## src/rtl/frame_aligner.sv

```systemverilog
// Receive-side frame aligner: hunts for the two-byte FAS, confirms lock over
// consecutive frames, then forwards frame-aligned bytes. Optional macro FRAME_ALIGNER_FAS_TOL_EN.
module frame_aligner #(
    parameter int          FRAME_LEN    = 4096,
    parameter logic [7:0]  FAS_B0       = 8'hF6,
    parameter logic [7:0]  FAS_B1       = 8'h28,
    parameter int          SYNC_CONFIRM = 2,
    parameter int          LOSS_THRESH  = 4
) (
    input  logic       i_clk,
    input  logic       i_rst,
    input  logic [7:0] i_rx_data,
    input  logic       i_rx_data_valid,
    output logic [7:0] o_frame_data,
    output logic       o_frame_data_valid,
    output logic       o_frame_data_fas,
    output logic       o_lof
);
    localparam int PW = $clog2(FRAME_LEN);

    typedef enum logic [1:0] {HUNT, PRESYNC, SYNC} state_t;

    state_t        state, state_nx;
    logic [7:0]    s0;
    logic [PW-1:0] pos, pos_nx, pos_inc;
    logic [2:0]    ccnt, ccnt_nx, ccnt_inc;
    logic [2:0]    mcnt, mcnt_nx, mcnt_inc;
    logic          match_exact, match_sync, chk_pt;
    logic          emit, emit_fas;

    assign match_exact = (s0 == FAS_B0) && (i_rx_data == FAS_B1);

`ifdef FRAME_ALIGNER_FAS_TOL_EN
    // In SYNC a single bit error in the FAS pair is forgiven.
    logic [15:0] fas_diff;
    assign fas_diff   = {s0, i_rx_data} ^ {FAS_B0, FAS_B1};
    assign match_sync = ($countones(fas_diff) <= 1);
`else
    assign match_sync = match_exact;
`endif

    assign chk_pt   = (pos == PW'(1));
    assign pos_inc  = (pos == PW'(FRAME_LEN - 1)) ? '0 : pos + PW'(1);
    assign ccnt_inc = ccnt + 3'd1;
    assign mcnt_inc = mcnt + 3'd1;

    always_comb begin
        state_nx = state;
        pos_nx   = pos;
        ccnt_nx  = ccnt;
        mcnt_nx  = mcnt;
        emit     = 1'b0;
        emit_fas = 1'b0;
        if (i_rx_data_valid) begin
            case (state)
                HUNT: begin
                    if (match_exact) begin
                        state_nx = PRESYNC;
                        pos_nx   = PW'(2);
                        ccnt_nx  = 3'd1;
                    end
                end
                PRESYNC: begin
                    pos_nx = pos_inc;
                    if (chk_pt) begin
                        if (match_exact) begin
                            ccnt_nx = ccnt_inc;
                            // Locking beat already carries FAS_B0 in s0, so emit it.
                            if (ccnt_inc == 3'(SYNC_CONFIRM)) begin
                                state_nx = SYNC;
                                mcnt_nx  = 3'd0;
                                emit     = 1'b1;
                                emit_fas = 1'b1;
                            end
                        end else begin
                            state_nx = HUNT;
                        end
                    end
                end
                SYNC: begin
                    pos_nx   = pos_inc;
                    emit     = 1'b1;
                    emit_fas = chk_pt;
                    if (chk_pt) begin
                        if (match_sync) begin
                            mcnt_nx = 3'd0;
                        end else begin
                            mcnt_nx = mcnt_inc;
                            if (mcnt_inc == 3'(LOSS_THRESH)) begin
                                state_nx = HUNT;
                                emit     = 1'b0;
                                emit_fas = 1'b0;
                            end
                        end
                    end
                end
                default: state_nx = HUNT;
            endcase
        end
    end

    always_ff @(posedge i_clk) begin
        if (i_rst) begin
            state              <= HUNT;
            s0                 <= 8'h00;
            pos                <= '0;
            ccnt               <= 3'd0;
            mcnt               <= 3'd0;
            o_frame_data       <= 8'h00;
            o_frame_data_valid <= 1'b0;
            o_frame_data_fas   <= 1'b0;
            o_lof              <= 1'b1;
        end else begin
            state              <= state_nx;
            pos                <= pos_nx;
            ccnt               <= ccnt_nx;
            mcnt               <= mcnt_nx;
            if (i_rx_data_valid)
                s0 <= i_rx_data;
            if (emit)
                o_frame_data <= s0;
            o_frame_data_valid <= emit;
            o_frame_data_fas   <= emit_fas;
            o_lof              <= (state_nx != SYNC);
        end
    end
endmodule
```

## config.mk

```make
export PLATFORM = ihp-sg13g2
export DESIGN_NAME = frame_aligner
export DESIGN_NICKNAME = d
export VERILOG_FILES = /design/src/rtl/frame_aligner.sv
export SDC_FILE = /design/constraint.sdc
export NUM_CORES = 1
export LEC_CHECK = 0
export BUFFER_PORTS_ARGS = -buffer_cell sg13g2_buf_2
export CAP_MARGIN = 20
export CORE_MARGIN = 22
export CORE_UTILIZATION = 50
export CTS_BUF_LIST = sg13g2_buf_4 sg13g2_buf_8 sg13g2_buf_16
export CTS_CLUSTER_DIAMETER = 200
export DETAILED_ROUTE_END_ITERATION = 12
export PLACE_DENSITY = 0.79
export SYNTH_ARGS = -nofsm -noshare
export SYNTH_HDL_FRONTEND = slang
export SYNTH_SLANG_ARGS = --single-unit
```

## constraint.sdc

```tcl
create_clock -name i_clk -period 1.5 [get_ports i_clk]
set_input_delay 0.075 -clock i_clk [delete_from_list [all_inputs] [get_ports i_clk]]
set_output_delay 0.075 -clock i_clk [all_outputs]
set_load 0.02 [all_outputs]
```

==> results of run 1 <==
## cell families (layout without fill, tap and decap cells)
| logic type | Yosys count | count (layout) |
|---|---|---|
| other cells | 1 | 39 |
| mux | 9 | 9 |
| simple gates | 122 | 122 |
| flops | 39 | 39 |
| buf+inv | 23 | 59 |
| compound gates | 57 | 57 |
## final cells by class
class	instances	area share, %
flip-flops and latches	39	42.1
multi-input cells	188	40.5
repair buffers	38	6.95
tie cells	39	6.23
clock buffers	9	2.88
inverters	11	1.32
clock inverters	1	0.120
## flip-flops by register name, summed over array words and instances (netlist names)
register	flops
o_frame_data_fas	1
o_lof	1
mcnt	3
o_frame_data_valid	1
ccnt	3
pos	12
s0	8
o_frame_data	8
state	2
## where the power goes
part,switching (uW),internal (uW)
Sequential,5.50,1410
Combinational,42.2,23.0
Clock,232,222
## synthesized netlist by cell type
cell      instances  area share [%]
dfrbpq_1         39              48
a21oi_1          32             7.4
nand2_1          27             5.0
nor2b_1          24             5.5
nor2_1           21             3.9
o21ai_1          17             3.9
inv_1            11             1.5
nor3_1           11             2.5
and2_1            9             2.1
mux2_1            9             4.1
nand2b_1          8             1.8
buf_1             7             1.3
nand4_1           6             1.7
a21o_1            5             1.6
nor4_2            4             2.2
a221oi_1          3             1.1
buf_4             3             1.1
and3_1            2            0.64
nand3_1           2            0.46
nand3b_1          2            0.64
or2_2             2            0.55
and4_2            1            0.41
buf_2             1            0.23
buf_8             1            0.60
nand2b_2          1            0.37
nor3_2            1            0.41
nor4_1            1            0.28
tiehi             1            0.18
## routing by layer
layer,up-vias,wire (microns),global-route usage [%]
Metal1,994,-,-
Metal2,789,3620,13.4
Metal3,14,2840,8.37
Metal4,0,81,0
Metal5,-,0,0
## how the worst max path moves through the flow
stage               startpoint  slack (ns)  cells after the start              end
floorplan                s0[2]        0.29                      7  o_frame_data[0]
global placement         s0[2]        0.13                      6  o_frame_data[1]
detailed placement       s0[2]        0.09                      6  o_frame_data[6]
CTS                      s0[2]        0.07                      6  o_frame_data[6]
global route            pos[4]       0.005                      7          ccnt[1]
finish                  pos[4]        0.11                      7          ccnt[1]
## through the flow
stage	power (uW)	setup slack, ns	util (%)
6_report	1940	0.114	59.2
5_1_grt	1990	0.00454	59.2
4_1_cts	1950	0.0695	59.1
3_5_place_dp	1500	0.0890	57.4
3_3_place_gp	1500	0.126	57.4
2_1_floorplan	1480	0.291	-
## worst register-to-register path, stage by stage (launching register included)
cell and delay, ns:
dfrbpq_1 0.23, nor4_2 0.20, nand4_1 0.20, buf_1 0.13, and2_1 0.10, nor3_2 0.16
nand2b_1 0.09, a221oi_1 0.14
==> impl_metrics.py, run 1 <==
metrics = {
    "global_routing": {
        "grt_usage_pct": 5.29,
        "grt_pass1_wl_microns": 10500,
        "grt_pass1_vias": 1899,
        "grt_max_degree": 9,
        "antenna_found_initial": 0,
        "gr-total-overflow": 0,
    },
    "power": {
        "vdd_drop_max_mv": 3.05,
        "power.density_nw_per_um2": 426,
        "p_leak_uw": 0.211,
    },
    "cells_and_area": {
        "stdcell_count": 325,
        "seqCellArea_sq_um": 1910,
        "fin_nets": 337,
        "final_cell_area_sq_um": 4540,
        "antenna_cells": 0,
        "multi_input_area_sq_um": 1840,
        "drive_gt1_share_pct": 12.6,
        "layout_common_cells": "39 x dfrbpq_1, 39 x tiehi, 32 x a21oi_1, 27 x nand2_1, 24 x nor2b_1",
        "fill_cells": 426,
        "area_delta_synth_final_pct": 15.3,
    },
    "route": {
        "drc_errors": 0,
        "wirelength_microns": 6530,
        "routedWlPerCell_microns": 20.1,
        "drt_iter0_drc": 102,
        "avgViaCountPerCell": 5.53,
        "first_pass_iters": 4,
        "vias": 1797,
        "ant_nets": 0,
    },
    "worst_setup_path": {
        "cp_max_fo": 6,
        "critical_path.max_stage_delay_ns": 0.23,
        "critPathKind": "reg2reg",
        "slowest_stage": "dfrbpq_1",
        "reg2reg_depth": 7,
        "startpoint_type": "flop",
        "cp-end-kind": "flop",
        "r2r_start": "pos[4]",
        "worstPathRequired_ns": 1.59,
        "path_buf_inv": 1,
        "path_cells": "nor4_2, nand4_1, buf_1, and2_1, nor3_2, nand2b_1, a221oi_1",
        "crit_arrival_ns": 1.48,
        "r2r_setup_slack_ns": 0.11,
        "reg2reg_to": "ccnt[1]",
        "critPathTopFamily": "simple AND/OR/NAND/NOR gates",
    },
    "timing": {
        "final_max_slew_viol_count": 0,
        "min_period_over_period_pct": 92.4,
        "rsz0062_at_grt": "false",
        "clock.fmax_mhz": 721,
        "setup_tns_ns": 0,
        "hold_violations": 0,
        "finalCriticalPeriod_ns": 1.39,
        "max_slew_margin_pct": 88.1,
        "hold_slack_ns": 0.0254,
        "setup_viol": 0,
        "drv_fanout": 0,
        "worst_pin_slew_ns": 0.297,
        "skew_ns": 0.00457,
    },
    "synth": {
        "syn-cell-area_sq_um": 3940,
        "synth_compound_area_share_pct": 14.0,
        "synthDistinctLibCells": 28,
        "avgSynthCellArea_sq_um": 15.7,
        "synth_comb_area_leader": "simple AND/OR/NAND/NOR gates",
        "synth-xor-area-share_pct": 0,
        "synth-simple-area-share_pct": 28.5,
        "syn_inst": 251,
        "ys_seq_area_share_pct": 48.5,
        "ys.warnings.count": 1,
        "synth.area.mux_share_pct": 4.14,
        "synth-seq-cells": 39,
    },
    "hold_path": {
        "hold_path_class": "in2reg",
        "hold_path_depth": 2,
        "hold_end": "pos[11]",
        "min_from": "i_rst",
    },
    "clock_network": {
        "numCtsBuffers": 9,
        "cts_tree": "built",
        "cts_resized": 0,
        "cts_sinks": 39,
        "insertion_delay_ns": 0.23,
        "clkTransAtPathRegs_ns": 0.04,
        "cts_setup_buffers": 0,
        "root_buffer": "buf_4",
        "postCtsHoldBufs": 0,
        "htreeDepth": 3,
        "clockBufferDepth": 2,
    },
    "die": {
        "fp-row-count": 23,
        "tap_cells": 0,
        "die_area_sq_um": 17600,
        "initial_core_util_pct": 51.3,
        "fp.dieH_microns": 133,
        "pin_count": 22,
        "coreArea_sq_um": 7680,
        "die_w_microns": 133,
    },
    "place": {
        "dp.cells": 315,
        "hpwlAfterDp_microns": 5140,
        "placed_cell_area_sq_um": 4410,
        "routabilityCongestion": 0.503,
        "io_buffers": 21,
    },
    "run_status": {
        "outcome": "finished clean",
    },
    "flow_run": {
        "cap_violations": 0,
    },
}
(Power assumes the default switching activity.)
==> run 2: changes to the inputs <==
--- a/config.mk
+++ b/config.mk
@@ -9,7 +9,7 @@
 export CAP_MARGIN = 20
 export CORE_MARGIN = 22
 export CORE_UTILIZATION = 50
-export CTS_BUF_LIST = sg13g2_buf_4 sg13g2_buf_8 sg13g2_buf_16
+export CTS_BUF_LIST = sg13g2_buf_8 sg13g2_buf_16
 export CTS_CLUSTER_DIAMETER = 200
 export DETAILED_ROUTE_END_ITERATION = 12
 export PLACE_DENSITY = 0.79
==> run 2 against run 1 <==
Critical path depth did not move. Non-clock buffer count unchanged. Maximum frequency hardly changed. Register-to-register slack barely moved. Setup slack gained 0.00075 ns. Via count increased by 0.83%. Final area grew 1.8%. Wire length grew 0.24%. Highest routed layer unchanged.
==> impl_metrics.py, run 2 (synthesis results as in run 1) <==
metrics = {
    "die": {
        "fp-row-count": 23,
        "die_area_sq_um": 17600,
        "pin_count": 22,
        "die_w_microns": 133,
        "fp.dieH_microns": 133,
        "coreArea_sq_um": 7680,
        "initial_core_util_pct": 51.3,
        "tap_cells": 0,
    },
    "timing": {
        "layout_setup_ws_ns": 0.115,
        "clock.fmax_mhz": 722,
        "skew_ns": 0.00260,
        "final_max_slew_viol_count": 0,
        "hold_violations": 0,
        "finalCriticalPeriod_ns": 1.39,
        "min_period_over_period_pct": 92.4,
        "max_slew_margin_pct": 88.0,
        "worst_pin_slew_ns": 0.300,
        "drv_fanout": 0,
        "hold_slack_ns": 0.0869,
        "rsz0062_at_grt": "false",
        "setup_tns_ns": 0,
        "setup_viol": 0,
    },
    "worst_setup_path": {
        "slowest_stage": "dfrbpq_1",
        "path_cells": "nor4_2, nand4_1, buf_1, and2_1, nor3_2, nand2b_1, a221oi_1",
        "r2r_setup_slack_ns": 0.11,
        "cp_max_fo": 6,
        "reg2reg_depth": 7,
        "critPathTopFamily": "simple AND/OR/NAND/NOR gates",
        "critPathKind": "reg2reg",
        "cp-end-kind": "flop",
        "path_buf_inv": 1,
        "startpoint_type": "flop",
        "cp_num_cells": 7,
        "worstPathRequired_ns": 1.53,
        "crit_arrival_ns": 1.42,
        "reg2reg_to": "ccnt[1]",
        "critical_path.max_stage_delay_ns": 0.22,
        "r2r_start": "pos[4]",
    },
    "global_routing": {
        "grt_usage_pct": 5.30,
        "gr-total-overflow": 0,
        "grt_pass1_wl_microns": 10600,
        "antenna_found_initial": 0,
        "grt_pass1_vias": 1908,
        "grt_max_degree": 9,
    },
    "clock_network": {
        "cts_setup_buffers": 0,
        "cts_sinks": 39,
        "clkTransAtPathRegs_ns": 0.03,
        "cts_tree": "built",
        "numCtsBuffers": 9,
        "insertion_delay_ns": 0.17,
        "postCtsHoldBufs": 0,
        "cts_resized": 0,
        "root_buffer": "buf_8",
        "htreeDepth": 3,
        "clockBufferDepth": 2,
    },
    "cells_and_area": {
        "final_cell_area_sq_um": 4620,
        "fin_nets": 337,
        "antenna_cells": 0,
        "stdcell_count": 325,
        "top_register": "pos",
        "layout_common_cells": "39 x dfrbpq_1, 39 x tiehi, 32 x a21oi_1, 27 x nand2_1, 24 x nor2b_1",
        "drive_gt1_share_pct": 12.6,
        "area_delta_synth_final_pct": 17.4,
        "largestRegisters": "pos: 12 flops, o_frame_data: 8 flops, s0: 8 flops",
        "largest_reg_flops": 12,
    },
    "route": {
        "drt_iter0_drc": 90,
        "avgViaCountPerCell": 5.58,
        "drc_errors": 0,
        "ant_nets": 0,
        "first_pass_iters": 4,
        "wirelength_microns": 6550,
        "routedWlPerCell_microns": 20.2,
        "vias": 1812,
    },
    "hold_path": {
        "hold_path_depth": 2,
        "hold_end": "pos[11]",
        "min_from": "i_rst",
        "hold_path_class": "in2reg",
    },
    "place": {
        "pre_cts_ws_ns": 0.0890,
        "io_buffers": 21,
        "placed_cell_area_sq_um": 4410,
        "dp.cells": 315,
        "hpwlAfterDp_microns": 5140,
        "routabilityCongestion": 0.503,
    },
    "power": {
        "vdd_drop_max_mv": 8.16,
        "p_leak_uw": 0.210,
        "power.density_nw_per_um2": 476,
    },
    "flow_run": {
        "cap_violations": 0,
    },
    "run_status": {
        "outcome": "finished clean",
    },
}
-- run 2: cell count changes in the layout (fill, tap and decap cells not counted) --
cell | previous run | this run
buf_4 | 9 | 0
buf_8 | 0 | 9
-- run 2: worst max path at each step --
stage | startpoint | end | slack [ns]
floorplan | s0[2] | o_frame_data[0] | 0.29
global placement | s0[2] | o_frame_data[1] | 0.13
detailed placement | s0[2] | o_frame_data[6] | 0.09
CTS | s0[2] | o_frame_data[6] | 0.07
global route | pos[4] | ccnt[1] | 0.003
finish | pos[4] | ccnt[1] | 0.11
-- run 2: cell type report --
class | instances | area (sq um)
Timing Repair Buffer | 38 | 316
Clock inverter | 1 | 5.44
Inverter | 11 | 59.9
Clock buffer | 9 | 212
Multi-Input combinational cell | 188 | 1840
Fill cell | 416 | 3050
Tie cell | 39 | 283
Sequential cell | 39 | 1910
-- run 2: metrics by stage --
step	utilization [%]	total power, uW
floorplan	-	1480
global placement	57.4	1500
detailed placement	57.4	1500
CTS	60.2	2210
global route	60.2	2250
finish	60.2	2200
-- run 2: metal layers --
layer | GRT usage (%) | routed length [microns] | up-vias
Metal2 | 13.4 | 3690 | 802
Metal5 | 0 | 0 | -
Metal1 | - | - | 992
Metal3 | 8.43 | 2780 | 18
Metal4 | 0 | 83 | 0
-- run 2: power by group --
part,internal (uW),total (uW),switching (uW)
logic,23.0,65.2,42.2
clock network,442,712,270
registers,1420,1420,5.48
==> run 3: changes to the inputs <==
--- a/config.mk
+++ b/config.mk
@@ -7,12 +7,14 @@
 export LEC_CHECK = 0
 export BUFFER_PORTS_ARGS = -buffer_cell sg13g2_buf_2
 export CAP_MARGIN = 20
+export CELL_PAD_IN_SITES_DETAIL_PLACEMENT = 0
+export CELL_PAD_IN_SITES_GLOBAL_PLACEMENT = 1
 export CORE_MARGIN = 22
-export CORE_UTILIZATION = 50
+export CORE_UTILIZATION = 47
 export CTS_BUF_LIST = sg13g2_buf_8 sg13g2_buf_16
 export CTS_CLUSTER_DIAMETER = 200
 export DETAILED_ROUTE_END_ITERATION = 12
-export PLACE_DENSITY = 0.79
+export PLACE_DENSITY = 0.89
 export SYNTH_ARGS = -nofsm -noshare
 export SYNTH_HDL_FRONTEND = slang
 export SYNTH_SLANG_ARGS = --single-unit
==> run 3 against run 2 <==
Global-route usage hardly changed. Largest power group unchanged. Worst hold slack worse by 0.0045 ns. Sequential share of layout area is 0.081 points higher. Critical path type unchanged. Setup slack better by 0.033 ns. Maximum frequency is 2.5% higher.
==> impl_metrics.py, run 3 (synthesis results as in run 1) <==
metrics = {
    "worst_setup_path": {
        "crit_arrival_ns": 1.38,
        "critPathKind": "reg2reg",
        "worstPathRequired_ns": 1.53,
        "cp-end-kind": "flop",
        "startpoint_type": "flop",
        "cp_max_fo": 6,
    },
    "route": {
        "drt_iter0_drc": 126,
        "ant_nets": 0,
        "routedWlPerCell_microns": 20.5,
        "drc_errors": 0,
        "vias": 1798,
        "first_pass_iters": 4,
        "avgViaCountPerCell": 5.55,
        "wirelength_microns": 6630,
    },
    "die": {
        "fp-row-count": 24,
        "die_area_sq_um": 18400,
        "die_w_microns": 136,
        "fp.dieH_microns": 136,
        "pin_count": 22,
        "tap_cells": 0,
        "initial_core_util_pct": 47.6,
        "coreArea_sq_um": 8270,
    },
    "clock_network": {
        "cts_resized": 0,
        "cts_setup_buffers": 0,
        "insertion_delay_ns": 0.17,
        "cts_sinks": 39,
        "clkTransAtPathRegs_ns": 0.03,
        "root_buffer": "buf_8",
        "numCtsBuffers": 9,
        "htreeDepth": 3,
        "clockBufferDepth": 2,
        "cts_tree": "built",
        "postCtsHoldBufs": 0,
    },
    "timing": {
        "hold_violations": 0,
        "rsz0062_at_grt": "false",
        "max_slew_margin_pct": 86.7,
        "drv_fanout": 0,
        "final_max_slew_viol_count": 0,
        "worst_pin_slew_ns": 0.333,
        "min_period_over_period_pct": 90.1,
        "clock.fmax_mhz": 740,
        "skew_ns": 0.00319,
        "finalCriticalPeriod_ns": 1.35,
        "setup_tns_ns": 0,
        "setup_viol": 0,
    },
    "power": {
        "power.density_nw_per_um2": 476,
        "p_leak_uw": 0.243,
        "vdd_drop_max_mv": 2.74,
    },
    "run_status": {
        "outcome": "finished clean",
    },
    "place": {
        "hpwlAfterDp_microns": 5140,
        "routabilityCongestion": 0.481,
        "io_buffers": 21,
    },
    "global_routing": {
        "antenna_found_initial": 0,
        "grt_pass1_vias": 1824,
        "grt_pass1_wl_microns": 10600,
        "gr-total-overflow": 0,
        "grt_usage_pct": 5.26,
        "grt_max_degree": 9,
    },
    "flow_run": {
        "cap_violations": 0,
    },
    "cells_and_area": {
        "largest_reg_flops": 12,
        "antenna_cells": 0,
        "area_delta_synth_final_pct": 17.1,
        "largestRegisters": "pos: 12 flops, o_frame_data: 8 flops, s0: 8 flops",
        "fill_cells": 491,
        "seqCellArea_sq_um": 1910,
        "layout_common_cells": "39 x dfrbpq_1, 39 x tiehi, 32 x a21oi_1, 27 x nand2_1, 24 x nor2b_1",
        "fin_nets": 336,
        "multi_input_area_sq_um": 1840,
        "top_register": "pos",
        "utilization_pct": 55.8,
        "drive_gt1_share_pct": 12.3,
    },
    "hold_path": {
        "hold_path_class": "in2reg",
    },
}
-- run 3: report_power, final --
| group | switching, uW | internal (uW) |
|---|---|---|
| Combinational | 41.3 | 22.3 |
| Clock | 269 | 442 |
| Sequential | 6.06 | 1420 |
-- run 3: worst max-delay path, cell delays in order (launching register included) --
cell and delay (ns):
dfrbpq_1 0.22, nor4_2 0.18, nand4_1 0.24, and2_1 0.15, nor3_2 0.17, nand2b_1 0.10, a221oi_1 0.15
-- run 3: cell type report --
cell class	instances	share of cell area, %
Multi-Input combinational cell	188	39.8
Timing Repair Buffer	37	6.64
Inverter	11	1.30
Sequential cell	39	41.4
Tie cell	39	6.13
Clock buffer	9	4.60
Clock inverter	1	0.118
-- run 3: path summary, 6_finish.rpt --
check                     from      end  slack, ns  cells after the start
hold reg to reg          s0[0]    s0[0]       0.32                      2
hold / removal    i_rx_data[0]    s0[0]       0.08                      3
setup / recovery        pos[4]  ccnt[1]       0.15                      6
setup reg to reg        pos[4]  ccnt[1]       0.15                      6
-- run 3: metal layers --
| layer | GRT usage (%) | routed length [microns] | vias to the layer above |
|---|---|---|---|
| Metal3 | 8.47 | 3030 | 12 |
| Metal5 | 0 | 0 | - |
| Metal1 | - | - | 998 |
| Metal4 | 0.0265 | 57 | 0 |
| Metal2 | 13.1 | 3540 | 788 |
-- run 3: stage by stage --
| stage | total power (uW) | area [sq um] | std cells | setup WS (ns) | hold WS, ns |
|---|---|---|---|---|---|
| after floorplan | 1480 | 4220 | 289 | 0.291 | 0.179 |
| after global placement | 1500 | 4400 | 314 | 0.100 | 0.256 |
| after detailed placement | 1500 | 4400 | 314 | 0.0930 | 0.257 |
| after CTS | 2210 | 4610 | 324 | 0.0785 | 0.0726 |
| after global routing | 2260 | 4620 | 324 | 0.00443 | 0.0799 |
| final | 2200 | 4620 | 324 | 0.148 | 0.0824 |
